## config.mk

```make
export PLATFORM = ihp-sg13g2
export DESIGN_NAME = flash_read_arbiter
export DESIGN_NICKNAME = d
export VERILOG_FILES = /design/src/rtl/flash_pkg.sv /design/src/rtl/flash_rr_arb.sv /design/src/rtl/flash_read_arbiter.sv
export SDC_FILE = /design/constraint.sdc
export NUM_CORES = 1
export LEC_CHECK = 0
export BUFFER_PORTS_ARGS = -buffer_cell sg13g2_buf_2
export CORE_MARGIN = 35
export CORE_UTILIZATION = 51
export DETAILED_ROUTE_END_ITERATION = 7
export PLACE_DENSITY = 0.77
export SETUP_SLACK_MARGIN = 0.5
export SKIP_LAST_GASP = 1
export SLEW_MARGIN = 20
export SYNTH_ARGS = -nofsm -noshare
export SYNTH_HDL_FRONTEND = slang
export SYNTH_SLANG_ARGS = --single-unit
```

## constraint.sdc

```tcl
create_clock -name CLK_CPU -period 1 [get_ports CLK_CPU]
set_input_delay 0.05 -clock CLK_CPU [delete_from_list [all_inputs] [get_ports CLK_CPU]]
set_output_delay 0.05 -clock CLK_CPU [all_outputs]
set_load 0.05 [all_outputs]
```

## src/rtl/flash_pkg.sv

```systemverilog
// Shared types and constants for the SPI flash read arbiter.
// Frame layout: 8-bit command, 24-bit address, 32 data bits, MSB first on the wire.
package flash_pkg;

    typedef enum logic [1:0] {
        IDLE  = 2'd0,
        SHIFT = 2'd1,
        DONE  = 2'd2,
        WAKE  = 2'd3
    } state_t;

    localparam logic [7:0] CMD_READ   = 8'h03;
    localparam logic [7:0] CMD_WAKE   = 8'hAB;
    localparam int         FRAME_BITS = 64;

    // Flash returns the lowest-addressed byte first; the CPU wants it in bits [7:0].
    function automatic logic [31:0] bswap32(input logic [31:0] w);
        return {w[7:0], w[15:8], w[23:16], w[31:24]};
    endfunction

endpackage

```

## src/rtl/flash_rr_arb.sv

```systemverilog
// Two-way round-robin grant; combinational grant, pointer registered when accept is high.
// Reset leaves the pointer at "port 1 served last" so port 0 wins the first tie.
module flash_rr_arb (
    input  logic CLK_CPU,
    input  logic resetn,
    input  logic req0,
    input  logic req1,
    input  logic accept,
    output logic gnt_id,
    output logic gnt_vld
);

    logic last;

    assign gnt_vld = req0 | req1;
    assign gnt_id  = (req0 && req1) ? ~last : req1;

    always_ff @(posedge CLK_CPU or negedge resetn) begin
        if (!resetn) begin
            last <= 1'b1;
        end else if (accept && gnt_vld) begin
            last <= gnt_id;
        end
    end

endmodule

```

## src/rtl/flash_read_arbiter.sv

```systemverilog
// Shares one SPI flash (mode 0 READ 0x03, one LE word per frame) between fetch port 0 and load port 1, round-robin.
// Ack 129 cycles after grant at SCK_HALF=1, requesters hold req until ack; FLASH_WAKEUP_EN adds a 0xAB wakeup after reset.
module flash_read_arbiter
    import flash_pkg::*;
#(
    parameter logic [23:0] ADDR_OFFSET = 24'h050000,
    parameter int          SCK_HALF    = 1,
    parameter int          WAKE_WAIT   = 64
) (
    input  logic        CLK_CPU,
    input  logic        resetn,
    input  logic        req0,
    input  logic [23:0] addr0,
    output logic        ack0,
    input  logic        req1,
    input  logic [23:0] addr1,
    output logic        ack1,
    output logic [31:0] rdata,
    output logic        busy,
    output logic        SPI_CS,
    output logic        SPI_SCK,
    output logic        SPI_SI,
    input  logic        SPI_SO
);

    localparam int HW = (SCK_HALF > 1) ? $clog2(SCK_HALF) : 1;
    // One counter serves both the bit index and the wakeup hold time.
    localparam int CW = (WAKE_WAIT > 63) ? $clog2(WAKE_WAIT + 1) : 6;
    localparam logic [HW-1:0] HALF_LAST = HW'(SCK_HALF - 1);

    state_t        state;
    logic [63:0]   tx;
    logic [31:0]   rx;
    logic [HW-1:0] half_cnt;
    logic          high_ph;
    logic [CW-1:0] cnt;
    logic          owner;
    logic          gnt_id;
    logic          gnt_vld;
    logic          idle;
    logic          bit_end;
    logic [31:0]   rx_nxt;
    logic [23:0]   sel_addr;
`ifdef FLASH_WAKEUP_EN
    logic          wake_wait;
`endif

    assign idle     = (state == IDLE);
    assign bit_end  = high_ph && (half_cnt == HALF_LAST);
    assign rx_nxt   = {rx[30:0], SPI_SO};
    assign sel_addr = gnt_id ? addr1 : addr0;

    flash_rr_arb u_arb (
        .CLK_CPU (CLK_CPU),
        .resetn  (resetn),
        .req0    (req0),
        .req1    (req1),
        .accept  (idle),
        .gnt_id  (gnt_id),
        .gnt_vld (gnt_vld)
    );

    always_ff @(posedge CLK_CPU or negedge resetn) begin
        if (!resetn) begin
            state    <= `ifdef FLASH_WAKEUP_EN WAKE `else IDLE `endif ;
`ifdef FLASH_WAKEUP_EN
            tx        <= {CMD_WAKE, 56'd0};
            wake_wait <= 1'b0;
`else
            tx        <= '0;
`endif
            rx       <= '0;
            half_cnt <= '0;
            high_ph  <= 1'b0;
            cnt      <= '0;
            owner    <= 1'b0;
            ack0     <= 1'b0;
            ack1     <= 1'b0;
            rdata    <= '0;
            busy     <= 1'b0;
            SPI_CS   <= 1'b1;
            SPI_SCK  <= 1'b0;
            SPI_SI   <= 1'b0;
        end else begin
            ack0 <= 1'b0;
            ack1 <= 1'b0;

            // CS is low only while a frame is on the wire, so it gates the bit engine.
            if (!SPI_CS) begin
                if (half_cnt != HALF_LAST) begin
                    half_cnt <= half_cnt + HW'(1);
                end else begin
                    half_cnt <= '0;
                    high_ph  <= ~high_ph;
                    SPI_SCK  <= ~high_ph;
                    if (high_ph) begin
                        rx     <= rx_nxt;
                        tx     <= {tx[62:0], 1'b0};
                        SPI_SI <= tx[62];
                        cnt    <= cnt + CW'(1);
                    end
                end
            end

            case (state)
                IDLE: begin
                    if (gnt_vld) begin
                        state    <= SHIFT;
                        busy     <= 1'b1;
                        owner    <= gnt_id;
                        tx       <= {CMD_READ, sel_addr + ADDR_OFFSET, 32'd0};
                        cnt      <= '0;
                        half_cnt <= '0;
                        high_ph  <= 1'b0;
                        SPI_CS   <= 1'b0;
                        SPI_SCK  <= 1'b0;
                        SPI_SI   <= CMD_READ[7];
                    end
                end
                SHIFT: begin
                    if (bit_end && cnt == CW'(FRAME_BITS - 1)) begin
                        state  <= DONE;
                        SPI_CS <= 1'b1;
                        SPI_SI <= 1'b0;
                        rdata  <= bswap32(rx_nxt);
                        ack0   <= ~owner;
                        ack1   <= owner;
                    end
                end
                DONE: begin
                    state <= IDLE;
                    busy  <= 1'b0;
                end
`ifdef FLASH_WAKEUP_EN
                WAKE: begin
                    busy <= 1'b1;
                    if (wake_wait) begin
                        if (cnt == CW'(WAKE_WAIT - 1)) begin
                            state <= IDLE;
                            busy  <= 1'b0;
                        end else begin
                            cnt <= cnt + CW'(1);
                        end
                    end else if (SPI_CS) begin
                        SPI_CS <= 1'b0;
                        SPI_SI <= tx[63];
                    end else if (bit_end && cnt == CW'(7)) begin
                        SPI_CS    <= 1'b1;
                        SPI_SI    <= 1'b0;
                        wake_wait <= 1'b1;
                        cnt       <= '0;
                    end
                end
`endif
                default: state <= IDLE;
            endcase
        end
    end

endmodule

```

==> reports/results.ini, run 1 <==
[worst_setup_path]
cp_cell_sequence=nand4_1 > buf_4 > buf_1 > buf_8 > nor4_2 > nand2_2 > nor2_2 > and2_1
crit_type=flip-flop to flip-flop
cp.arrival_ns=1.45
worst-path-buf-inv=3
crit_family=simple AND/OR/NAND/NOR gates
critPathRequiredTime_ns=1.25
crit_path_top_delay_cell=dfrbpq_2
max_stage_delay_ns=0.19
critical_path.max_fanout=3
start_kind=flip-flop
crit_path_end_kind=flip-flop

[drt]
drc=0
ant_nets=0
drtIter0Drc=483
routed_wl_um=31780
wl_metal2_um=18380
wl_metal3_um=11600
metal4_length_um=1773
vias=5643
drt_first_pass_iters=4
routedWlPerCell_um=36.45
vias_per_cell=6.471

[synth]
synth_area_leaders=dfrbpq_1 (61%), mux2_1 (14%), nand2_1 (5.9%), a21oi_1 (3.3%), o21ai_1 (2.1%)
synth_simple_gate_area_share=0.1015
synth_compound_area_frac=0.07226
syn_inst=547
ys_types=30
synthTopCellsByCount=dfrbpq_1 (145), nand2_1 (95), mux2_1 (90), a21oi_1 (42), o21ai_1 (27)
synth_area_mm2=0.01162
syn_area_per_cell_um2=21.24
synth_nets=600
yosys_warnings=1
synth-xor-area-share=0.02249
synth_comb_area_leader=multiplexers
yosysMostFrequentCell=dfrbpq_1
yosys.area.top_type=dfrbpq_1
yosysTopAreaCellShare=0.6115
yosysSeqAreaShare=0.6115
ys_ff_latch=145
synth_top_flop_cell=dfrbpq_1
muxShareOfSynthArea=0.1457

[clock_tree]
cts_root_buf=buf_8
clk_pin_slew_ns=0.03
cts_tree=built
clk_path_buf_depth=3
ctsHoldBuffers=26
cts_inserted_buffers=49
clock-sinks=145
clk_latency_ns=0.38
cts.htree.levels=5

[grt]
grt_pass1_vias=5473
overflow=0
grt_pass1_wl_um=41620
antenna_found_initial=0
grt.total_usage=0.07515
grt_max_degree=17

[sta]
fin_ws_ns=-0.2037
fin_crit_sh=1.204
rsz0062_at_grt=yes
drv_fanout=1
fin_tns_setup_ns=-14.62
fmax_mhz=830.7
min_period_ns=1.204
skew_ns=0.01250
slew_viol_final=0
hold_ws_ns=-0.005818
finalHoldViolCount=1
finalSetupViolCount=137
worst_pin_slew_ns=0.2738
max-slew-margin-rel=0.8908

[floorplan]
die_h_um=220.9
rows=39
die_x_um=220.9
start_util=0.5229
io_pins=91
core_mm2=0.02222
tapCellCount=0
fp.dieArea_mm2=0.04881

[min_path]
hold_path.class=input pin to flip-flop

[power]
power_mw=15.14
ir_worst_vdd_v=0.008366
leakagePower_nw=509.4
power.density_mw_per_mm2=839.6

[flow_run]
maxCapViolations=0

[layout]
drive_gt1_frac=0.4553
fin_nets=912
n_fill_cell=607
n_antenna_cell=0
area_growth_pct=55.26
fin_util=0.8118

[place]
globalplace.congestion=0.5549
dpl_worst_slack_ns=-0.1147
hpwl_um=15950
portBuffers=90

[status]
status=complete, but fails checks
violations=negative hold slack, max-fanout violations, negative setup slack

per-stage QoR:
| step | area, um2 | cells |
|---|---|---|
| after global routing | 18040 | 872 |
| after floorplan | 12360 | 547 |
| after CTS | 17240 | 843 |
| final | 18040 | 872 |
| after detailed placement | 13270 | 701 |
| after global placement | 13270 | 701 |
logic make-up (layout without fill, tap and decap cells):
group / after synthesis / after routing
compound gates: 88 / 88
xor+xnor: 18 / 18
simple gates: 148 / 148
mux: 93 / 93
buf+inv: 55 / 380
flops: 145 / 145
layout by cell type (no fill, tap or decap), types with 4 or more instances in the layout:
cell and count:
buf_2 70, inv_1 34, xnor2_1 11, dlygate4sd3_1 26
xor2_1 7, a21oi_2 38, dfrbpq_2 45, nor2_1 13
a21oi_1 4, nand2_1 27, mux2_1 90, a22oi_1 16
buf_4 7, nand2_2 68, and3_1 5, buf_1 96
dfrbpq_1 100, buf_8 107, nor2_2 10, o21ai_1 27
buf_16 39
final cells by class:
type | instances | area [um2] | area share
sequential | 145 | 7185 | 0.3983
inverter | 20 | 114.3 | 0.006337
clock buffer | 49 | 1504 | 0.08339
clock inverter | 15 | 81.65 | 0.004527
multi-input combinational | 347 | 4505 | 0.2498
timing repair buffer | 296 | 4647 | 0.2576
sequential cells by signal, indices dropped and copies added (netlist names), 2 cells and up:
| name | cells |
|---|---|
| rdata | 32 |
| state | 2 |
| rx | 31 |
| cnt | 7 |
| tx | 63 |
routing by layer:
metal	part of all wire	up-vias	GRT usage
Metal3	0.37	246	0.1001
Metal4	0.056	4	0.001690
Metal1	-	2628	-
Metal2	0.58	2765	0.2108
Metal5	0.00072	-	0
worst reg2reg max path, delay by kind of cell (launching register included):
family | cells | stage delay, ns
simple gates | 5 | 0.62
buf+inv | 3 | 0.27
flops | 1 | 0.19
path summary, 6_finish.rpt:
| kind | from | end | slack, ns | depth (start not counted) |
|---|---|---|---|---|
| max in group asynchronous | resetn | tx[53] | 0.55 | 3 |
| hold reg to reg | tx[11] | tx[12] | 0.30 | 2 |
| min in group asynchronous | resetn | tx[41] | 0.09 | 2 |
| setup / recovery | cnt[3] | ack1 | -0.20 | 8 |
| setup reg to reg | cnt[3] | ack1 | -0.20 | 8 |
| hold / removal | addr1[11] | tx[43] | -0.006 | 4 |
where the power goes:
part	total (mW)	internal, mW	switching [mW]
registers	7.67	7.63	0.0373
logic	0.398	0.202	0.196
clock network	7.08	4.79	2.29
total	15.1	12.6	2.52
timing repair:
item                                   4_1_cts  5_1_grt
gates resized for setup                    238       65
setup buffers                               52       29
endpoints found under the hold margin       22        1
pin swaps                                   33       40
setup endpoints to repair                  183      183
Power figures use the tool's default switching activity.
==> run 2, diff against run 1 <==
Settings changed: CORE_UTILIZATION 51 to 53, CTS_BUF_LIST set to sg13g2_buf_8, PLACE_DENSITY 0.77 to 0.8.
==> reports/results.ini, run 2 (synthesized netlist as in run 1, its figures left out) <==
[grt]
grt.total_usage=0.07533  ; was 0.07515
grt_pass1_vias=5345  ; was 5473
grt-busiest-layer=Metal2  ; unchanged
overflow=0  ; unchanged
use_metal4=0.001343  ; was 0.001690
grtUsagemetal2=0.2067  ; was 0.2108
grt_pass1_wl_um=41350  ; was 41620 um
antenna_found_initial=0  ; unchanged
grt_max_degree=17  ; unchanged
metal3_usage=0.1039  ; was 0.1001

[status]
violations=max-fanout violations, negative setup slack  ; was negative hold slack, max-fanout violations, negative setup slack
status=complete, but fails checks  ; unchanged

[layout]
largestRegisters=tx: 63 flops, rdata: 32 flops, rx: 31 flops  ; unchanged
drive_gt1_frac=0.4976  ; was 0.4553
fin_nets=880  ; was 912
largest_reg_flops=63  ; unchanged
max_flop_register=tx  ; unchanged
n_fill_cell=579  ; was 607
area_growth_pct=49.74  ; was 55.26%
final_cell_mix=buf_8 (126), dfrbpq_1 (102), mux2_1 (88)  ; was buf_8 (107), dfrbpq_1 (100), buf_1 (96)
fin_area_mm2=0.01740  ; was 0.01804 mm2
regArea_mm2=0.007181  ; was 0.007185 mm2
multi_input_area_mm2=0.004561  ; was 0.004505 mm2
n_antenna_cell=0  ; unchanged
final_common_cell=buf_8  ; unchanged

[clock_tree]
clk_pin_slew_ns=0.03  ; about the same
cts_inserted_buffers=49  ; unchanged
cts_root_buf=buf_8  ; unchanged
cts_tree=built  ; unchanged
clk_path_buf_depth=3  ; unchanged
clock-sinks=145  ; unchanged
clk_latency_ns=0.31  ; was 0.38 ns
cts.htree.levels=5  ; unchanged

[drt]
vias=5645  ; was 5643
routedWlPerCell_um=38.44  ; was 36.45 um
metal4_length_um=2303  ; was 1773 um
wl_metal2_um=18130  ; was 18380 um
drt_first_pass_iters=5  ; was 4
routed_wl_um=32290  ; was 31780 um
wl_metal3_um=11820  ; was 11600 um
drtIter0Drc=502  ; was 483
drc=0  ; unchanged
ant_nets=0  ; unchanged
vias_per_cell=6.720  ; was 6.471

[power]
ir_worst_vdd_v=0.006922  ; was 0.008366 V
power.density_mw_per_mm2=789.2  ; was 839.6 mW/mm2
leakagePower_nw=475.4  ; was 509.4 nW
power_mw=13.73  ; was 15.14 mW

[worst_setup_path]
r2r_cells=7  ; was 8
critPathRequiredTime_ns=1.16  ; was 1.25 ns
cp_cell_sequence=nand4_1 > buf_1 > buf_8 > nor4_2 > nand2_2 > nor2_2 > o21ai_1  ; was nand4_1 > buf_4 > buf_1 > buf_8 > nor4_2 > nand2_2 > nor2_2 > and2_1
start_kind=flip-flop  ; unchanged
critical_path.max_fanout=3  ; unchanged
max_stage_delay_ns=0.20  ; was 0.19 ns
rrSetupSlack_ns=-0.18  ; was -0.20 ns
crit_path_top_delay_cell=nand4_1  ; was dfrbpq_2
crit_path_end_kind=flip-flop  ; unchanged
regToRegStartpoint=cnt[1]  ; was cnt[3]
crit_type=flip-flop to flip-flop  ; unchanged
regToRegEndpoint=SPI_CS  ; was ack1
cp.arrival_ns=1.35  ; was 1.45 ns

[sta]
fmax_mhz=846.1  ; was 830.7 MHz
rsz0062_at_grt=yes  ; unchanged
finalHoldViolCount=0  ; was 1
max-slew-margin-rel=0.9145  ; was 0.8908
fin_crit_sh=1.182  ; was 1.204
finalSetupViolCount=74  ; was 137
skew_ns=0.01124  ; was 0.01250 ns
min_period_ns=1.182  ; was 1.204 ns
fin_ws_ns=-0.1820  ; was -0.2037 ns
fin_tns_setup_ns=-5.991  ; was -14.62 ns
hold_ws_ns=0.03928  ; was -0.005818 ns
drv_fanout=1  ; unchanged
worst_pin_slew_ns=0.2143  ; was 0.2738 ns
slew_viol_final=0  ; unchanged

[floorplan]
io_pins=91  ; unchanged
rows=38  ; was 39
die_x_um=218.1  ; was 220.9 um
start_util=0.5471  ; was 0.5229
tapCellCount=0  ; unchanged
die_h_um=218.1  ; was 220.9 um
fp.dieArea_mm2=0.04755  ; was 0.04881 mm2
core_mm2=0.02124  ; was 0.02222 mm2

[flow_run]
maxCapViolations=0  ; unchanged

[place]
portBuffers=90  ; unchanged
place_area_mm2=0.01329  ; was 0.01327 mm2
globalplace.congestion=0.5431  ; was 0.5549
dpl_worst_slack_ns=-0.07513  ; was -0.1147 ns
hpwl_um=16060  ; was 15950 um

[min_path]
min_to=tx[39]  ; was tx[43]
min-delay-start=addr1[7]  ; was addr1[11]
hold_path.class=input pin to flip-flop  ; unchanged
hold_depth=4  ; unchanged

## run 2: cell count changes in the layout (fill, tap and decap cells not counted), sizes merged
| cell | before | now |
|---|---|---|
| buf | 319 | 312 |
| dlygate4sd3 | 26 | 1 |
## run 2: repair_timing
action,in CTS,in global routing
setup buffers,57,20
pin swaps,52,24
endpoints found under the setup margin,182,214
endpoints found under the hold margin,2,0
hold buffers,1,0
resized for setup,272,55
## run 2: critical path, delay by kind of cell, from the launching register on
kind	cells	cell delay [ns]
DFF	1	0.19
buffers and inverters	2	0.22
AOI/OAI and AO/OA	1	0.11
and+or+nand+nor	4	0.52
## run 2: area by class of cell
| cell class | instances | share of cell area |
|---|---|---|
| inverters | 20 | 0.006571 |
| repair buffers | 264 | 0.2473 |
| clock buffers | 49 | 0.06644 |
| clock inverters | 15 | 0.004693 |
| flip-flops and latches | 145 | 0.4128 |
| multi-input cells | 347 | 0.2622 |
## run 2: worst max path at each step
stage / start / endpoint / slack [ns] / cells after the start
6_report: cnt[1] / SPI_CS / -0.18 / 7
5_1_grt: cnt[1] / SPI_CS / -0.20 / 7
4_1_cts: cnt[1] / rdata[1] / -0.07 / 6
3_5_place_dp: high_ph / cnt[3] / -0.08 / 6
3_3_place_gp: cnt[3] / rdata[31] / -0.02 / 6
2_1_floorplan: cnt[0] / rdata[0] / -0.04 / 6
## run 2: report_power, final
part / switching [mW] / internal [mW] / total (mW)
Sequential: 0.0371 / 7.63 / 7.67
Clock: 2.07 / 3.63 / 5.70
Combinational: 0.191 / 0.168 / 0.359
## run 2: per-stage QoR
stage,cells,util
after global routing,840,0.8192
after floorplan,547,-
after CTS,820,0.7894
after global placement,698,0.6259
after detailed placement,698,0.6259
final,840,0.8192
## run 2: layer usage
metal / up-vias / part of all wire
Metal3: 299 / 0.37
Metal4: 5 / 0.071
Metal5: - / 0.0010
Metal2: 2778 / 0.56
Metal1: 2563 / -
==> run 3, diff against run 2 <==
Settings changed: SKIP_LAST_GASP 1 to not set.
==> reports/results.ini, run 3 (synthesized netlist as in run 1, its figures left out) <==
[status]
status=complete, but fails checks  ; unchanged
violations=max-fanout violations, negative setup slack  ; unchanged

[clock_tree]
clk_pin_slew_ns=0.03  ; about the same
cts.htree.levels=5  ; unchanged
cts_tree=built  ; unchanged
clk_latency_ns=0.31  ; about the same
cts_root_buf=buf_8  ; unchanged
clock-sinks=145  ; unchanged
cts_inserted_buffers=49  ; unchanged
clk_path_buf_depth=3  ; unchanged

[grt]
grt_max_degree=17  ; unchanged
antenna_found_initial=0  ; unchanged
grt_pass1_wl_um=42000  ; was 41350 um
overflow=0  ; unchanged
grt.total_usage=0.07737  ; was 0.07533
grt_pass1_vias=5415  ; was 5345

[drt]
routedWlPerCell_um=37.47  ; was 38.44 um
vias=5639  ; was 5645
routed_wl_um=31590  ; was 32290 um
vias_per_cell=6.689  ; was 6.720
drtIter0Drc=446  ; was 502
drt_first_pass_iters=4  ; was 5
drc=0  ; unchanged
ant_nets=0  ; unchanged

[sta]
fin_ws_ns=-0.2041  ; was -0.1820 ns
drv_fanout=1  ; unchanged
fin_tns_setup_ns=-6.795  ; was -5.991 ns
hold_ws_ns=0.03963  ; was 0.03928 ns
fmax_mhz=830.5  ; was 846.1 MHz
rsz0062_at_grt=yes  ; unchanged
finalHoldViolCount=0  ; unchanged
worst_pin_slew_ns=0.2441  ; was 0.2143 ns
fin_crit_sh=1.204  ; was 1.182
finalSetupViolCount=62  ; was 74
min_period_ns=1.204  ; was 1.182 ns
slew_viol_final=0  ; unchanged
skew_ns=0.01120  ; was 0.01124 ns
max-slew-margin-rel=0.9026  ; was 0.9145

[worst_setup_path]
critical_path.max_fanout=8  ; was 3
cp.arrival_ns=1.37  ; was 1.35 ns
start_kind=flip-flop  ; unchanged
crit_type=flip-flop to flip-flop  ; unchanged
crit_path_end_kind=flip-flop  ; unchanged
critPathRequiredTime_ns=1.17  ; was 1.16 ns

[layout]
multi_input_area_mm2=0.004574  ; was 0.004561 mm2
n_antenna_cell=0  ; unchanged
fin_area_mm2=0.01747  ; was 0.01740 mm2
regArea_mm2=0.007181  ; unchanged
final_cell_mix=buf_8 (131), dfrbpq_1 (102), mux2_1 (89)  ; was buf_8 (126), dfrbpq_1 (102), mux2_1 (88)
largestRegisters=tx: 63 flops, rdata: 32 flops, rx: 31 flops  ; unchanged
area_growth_pct=50.40  ; was 49.74%
largest_reg_flops=63  ; unchanged
max_flop_register=tx  ; unchanged
drive_gt1_frac=0.5042  ; was 0.4976
final_common_cell=buf_8  ; unchanged
fin_nets=883  ; was 880
n_fill_cell=581  ; was 579

[power]
power.density_mw_per_mm2=782.6  ; was 789.2 mW/mm2
switching_share=0.1641  ; was 0.1674
leakagePower_nw=470.9  ; was 475.4 nW
ir_worst_vdd_v=0.007991  ; was 0.006922 V
switchingPower_mw=2.245  ; was 2.298 mW
clkPwrFrac=0.413  ; was 0.415
sequentialPowerShare=0.561  ; was 0.559
combinationalPowerShare=0.026  ; about the same
internal_power_mw=11.43  ; about the same

[place]
portBuffers=90  ; unchanged
globalplace.congestion=0.5431  ; unchanged
place_area_mm2=0.01329  ; unchanged
hpwl_um=16060  ; unchanged

[floorplan]
fp.dieArea_mm2=0.04755  ; unchanged
tapCellCount=0  ; unchanged
start_util=0.5471  ; unchanged
io_pins=91  ; unchanged
die_x_um=218.1  ; unchanged
core_mm2=0.02124  ; unchanged
die_h_um=218.1  ; unchanged
rows=38  ; unchanged

[flow_run]
maxCapViolations=0  ; unchanged

[min_path]
hold_path.class=input pin to flip-flop  ; unchanged

==> run 3: through the flow <==
stage          power, mW    util  instances  worst slack (ns)
6_report           13.67  0.8228        843           -0.2041
5_1_grt            13.95  0.8228        843           -0.2217
4_1_cts            13.49  0.7955        820          -0.06908
3_5_place_dp       8.027  0.6259        698          -0.07513
3_3_place_gp       8.011  0.6259        698          -0.02329
2_1_floorplan      7.802       -        547          -0.04154
==> run 3: routing by layer <==
metal,share of wire,GRT usage,wire (um),vias up
Metal5,0.00054,0,17,-
Metal4,0.053,0.002597,1677,8
Metal3,0.37,0.1033,11600,256
Metal2,0.58,0.2154,18300,2789
Metal1,-,-,-,2586
==> run 3: worst paths after layout <==
path	start	endpoint	slack [ns]	depth (start not counted)
setup / recovery	cnt[3]	rdata[15]	-0.20	6
hold / removal	addr1[7]	tx[39]	0.04	4
setup reg to reg	cnt[3]	rdata[15]	-0.20	6
hold reg to reg	state[1]	busy	0.30	1
max in group asynchronous	resetn	tx[49]	0.50	3
min in group asynchronous	resetn	tx[20]	0.14	2
==> run 3: what timing repair did <==
item	CTS	global route
pin swaps	57	28
gates resized for setup	286	52
endpoints found under the hold margin	2	0
gates cloned	0	0
hold buffers	1	0
setup buffers	57	23
setup endpoints to repair	182	206
==> run 3: cell type report <==
class,count,share of cell area
multi-input cells,347,0.2618
flip-flops and latches,145,0.4110
inverters,20,0.006542
clock buffers,49,0.06615
repair buffers,267,0.2498
clock inverters,15,0.004673
==> run 3: power groups by stage <==
stage          combinational (mW)  clock [mW]  sequential, mW
2_1_floorplan              0.0892           0            7.71
3_3_place_gp                0.298           0            7.71
3_5_place_dp                0.311           0            7.72
4_1_cts                     0.324        5.50            7.67
5_1_grt                     0.374        5.91            7.67
6_report                    0.357        5.65            7.67
==> run 3: worst max-delay path, stage by stage (launching register included) <==
cell	delay, ns
dfrbpq_1	0.21
nand4_1	0.21
nor4_2	0.18
nand2b_2	0.11
buf_8	0.12
buf_16	0.09
mux2_1	0.16
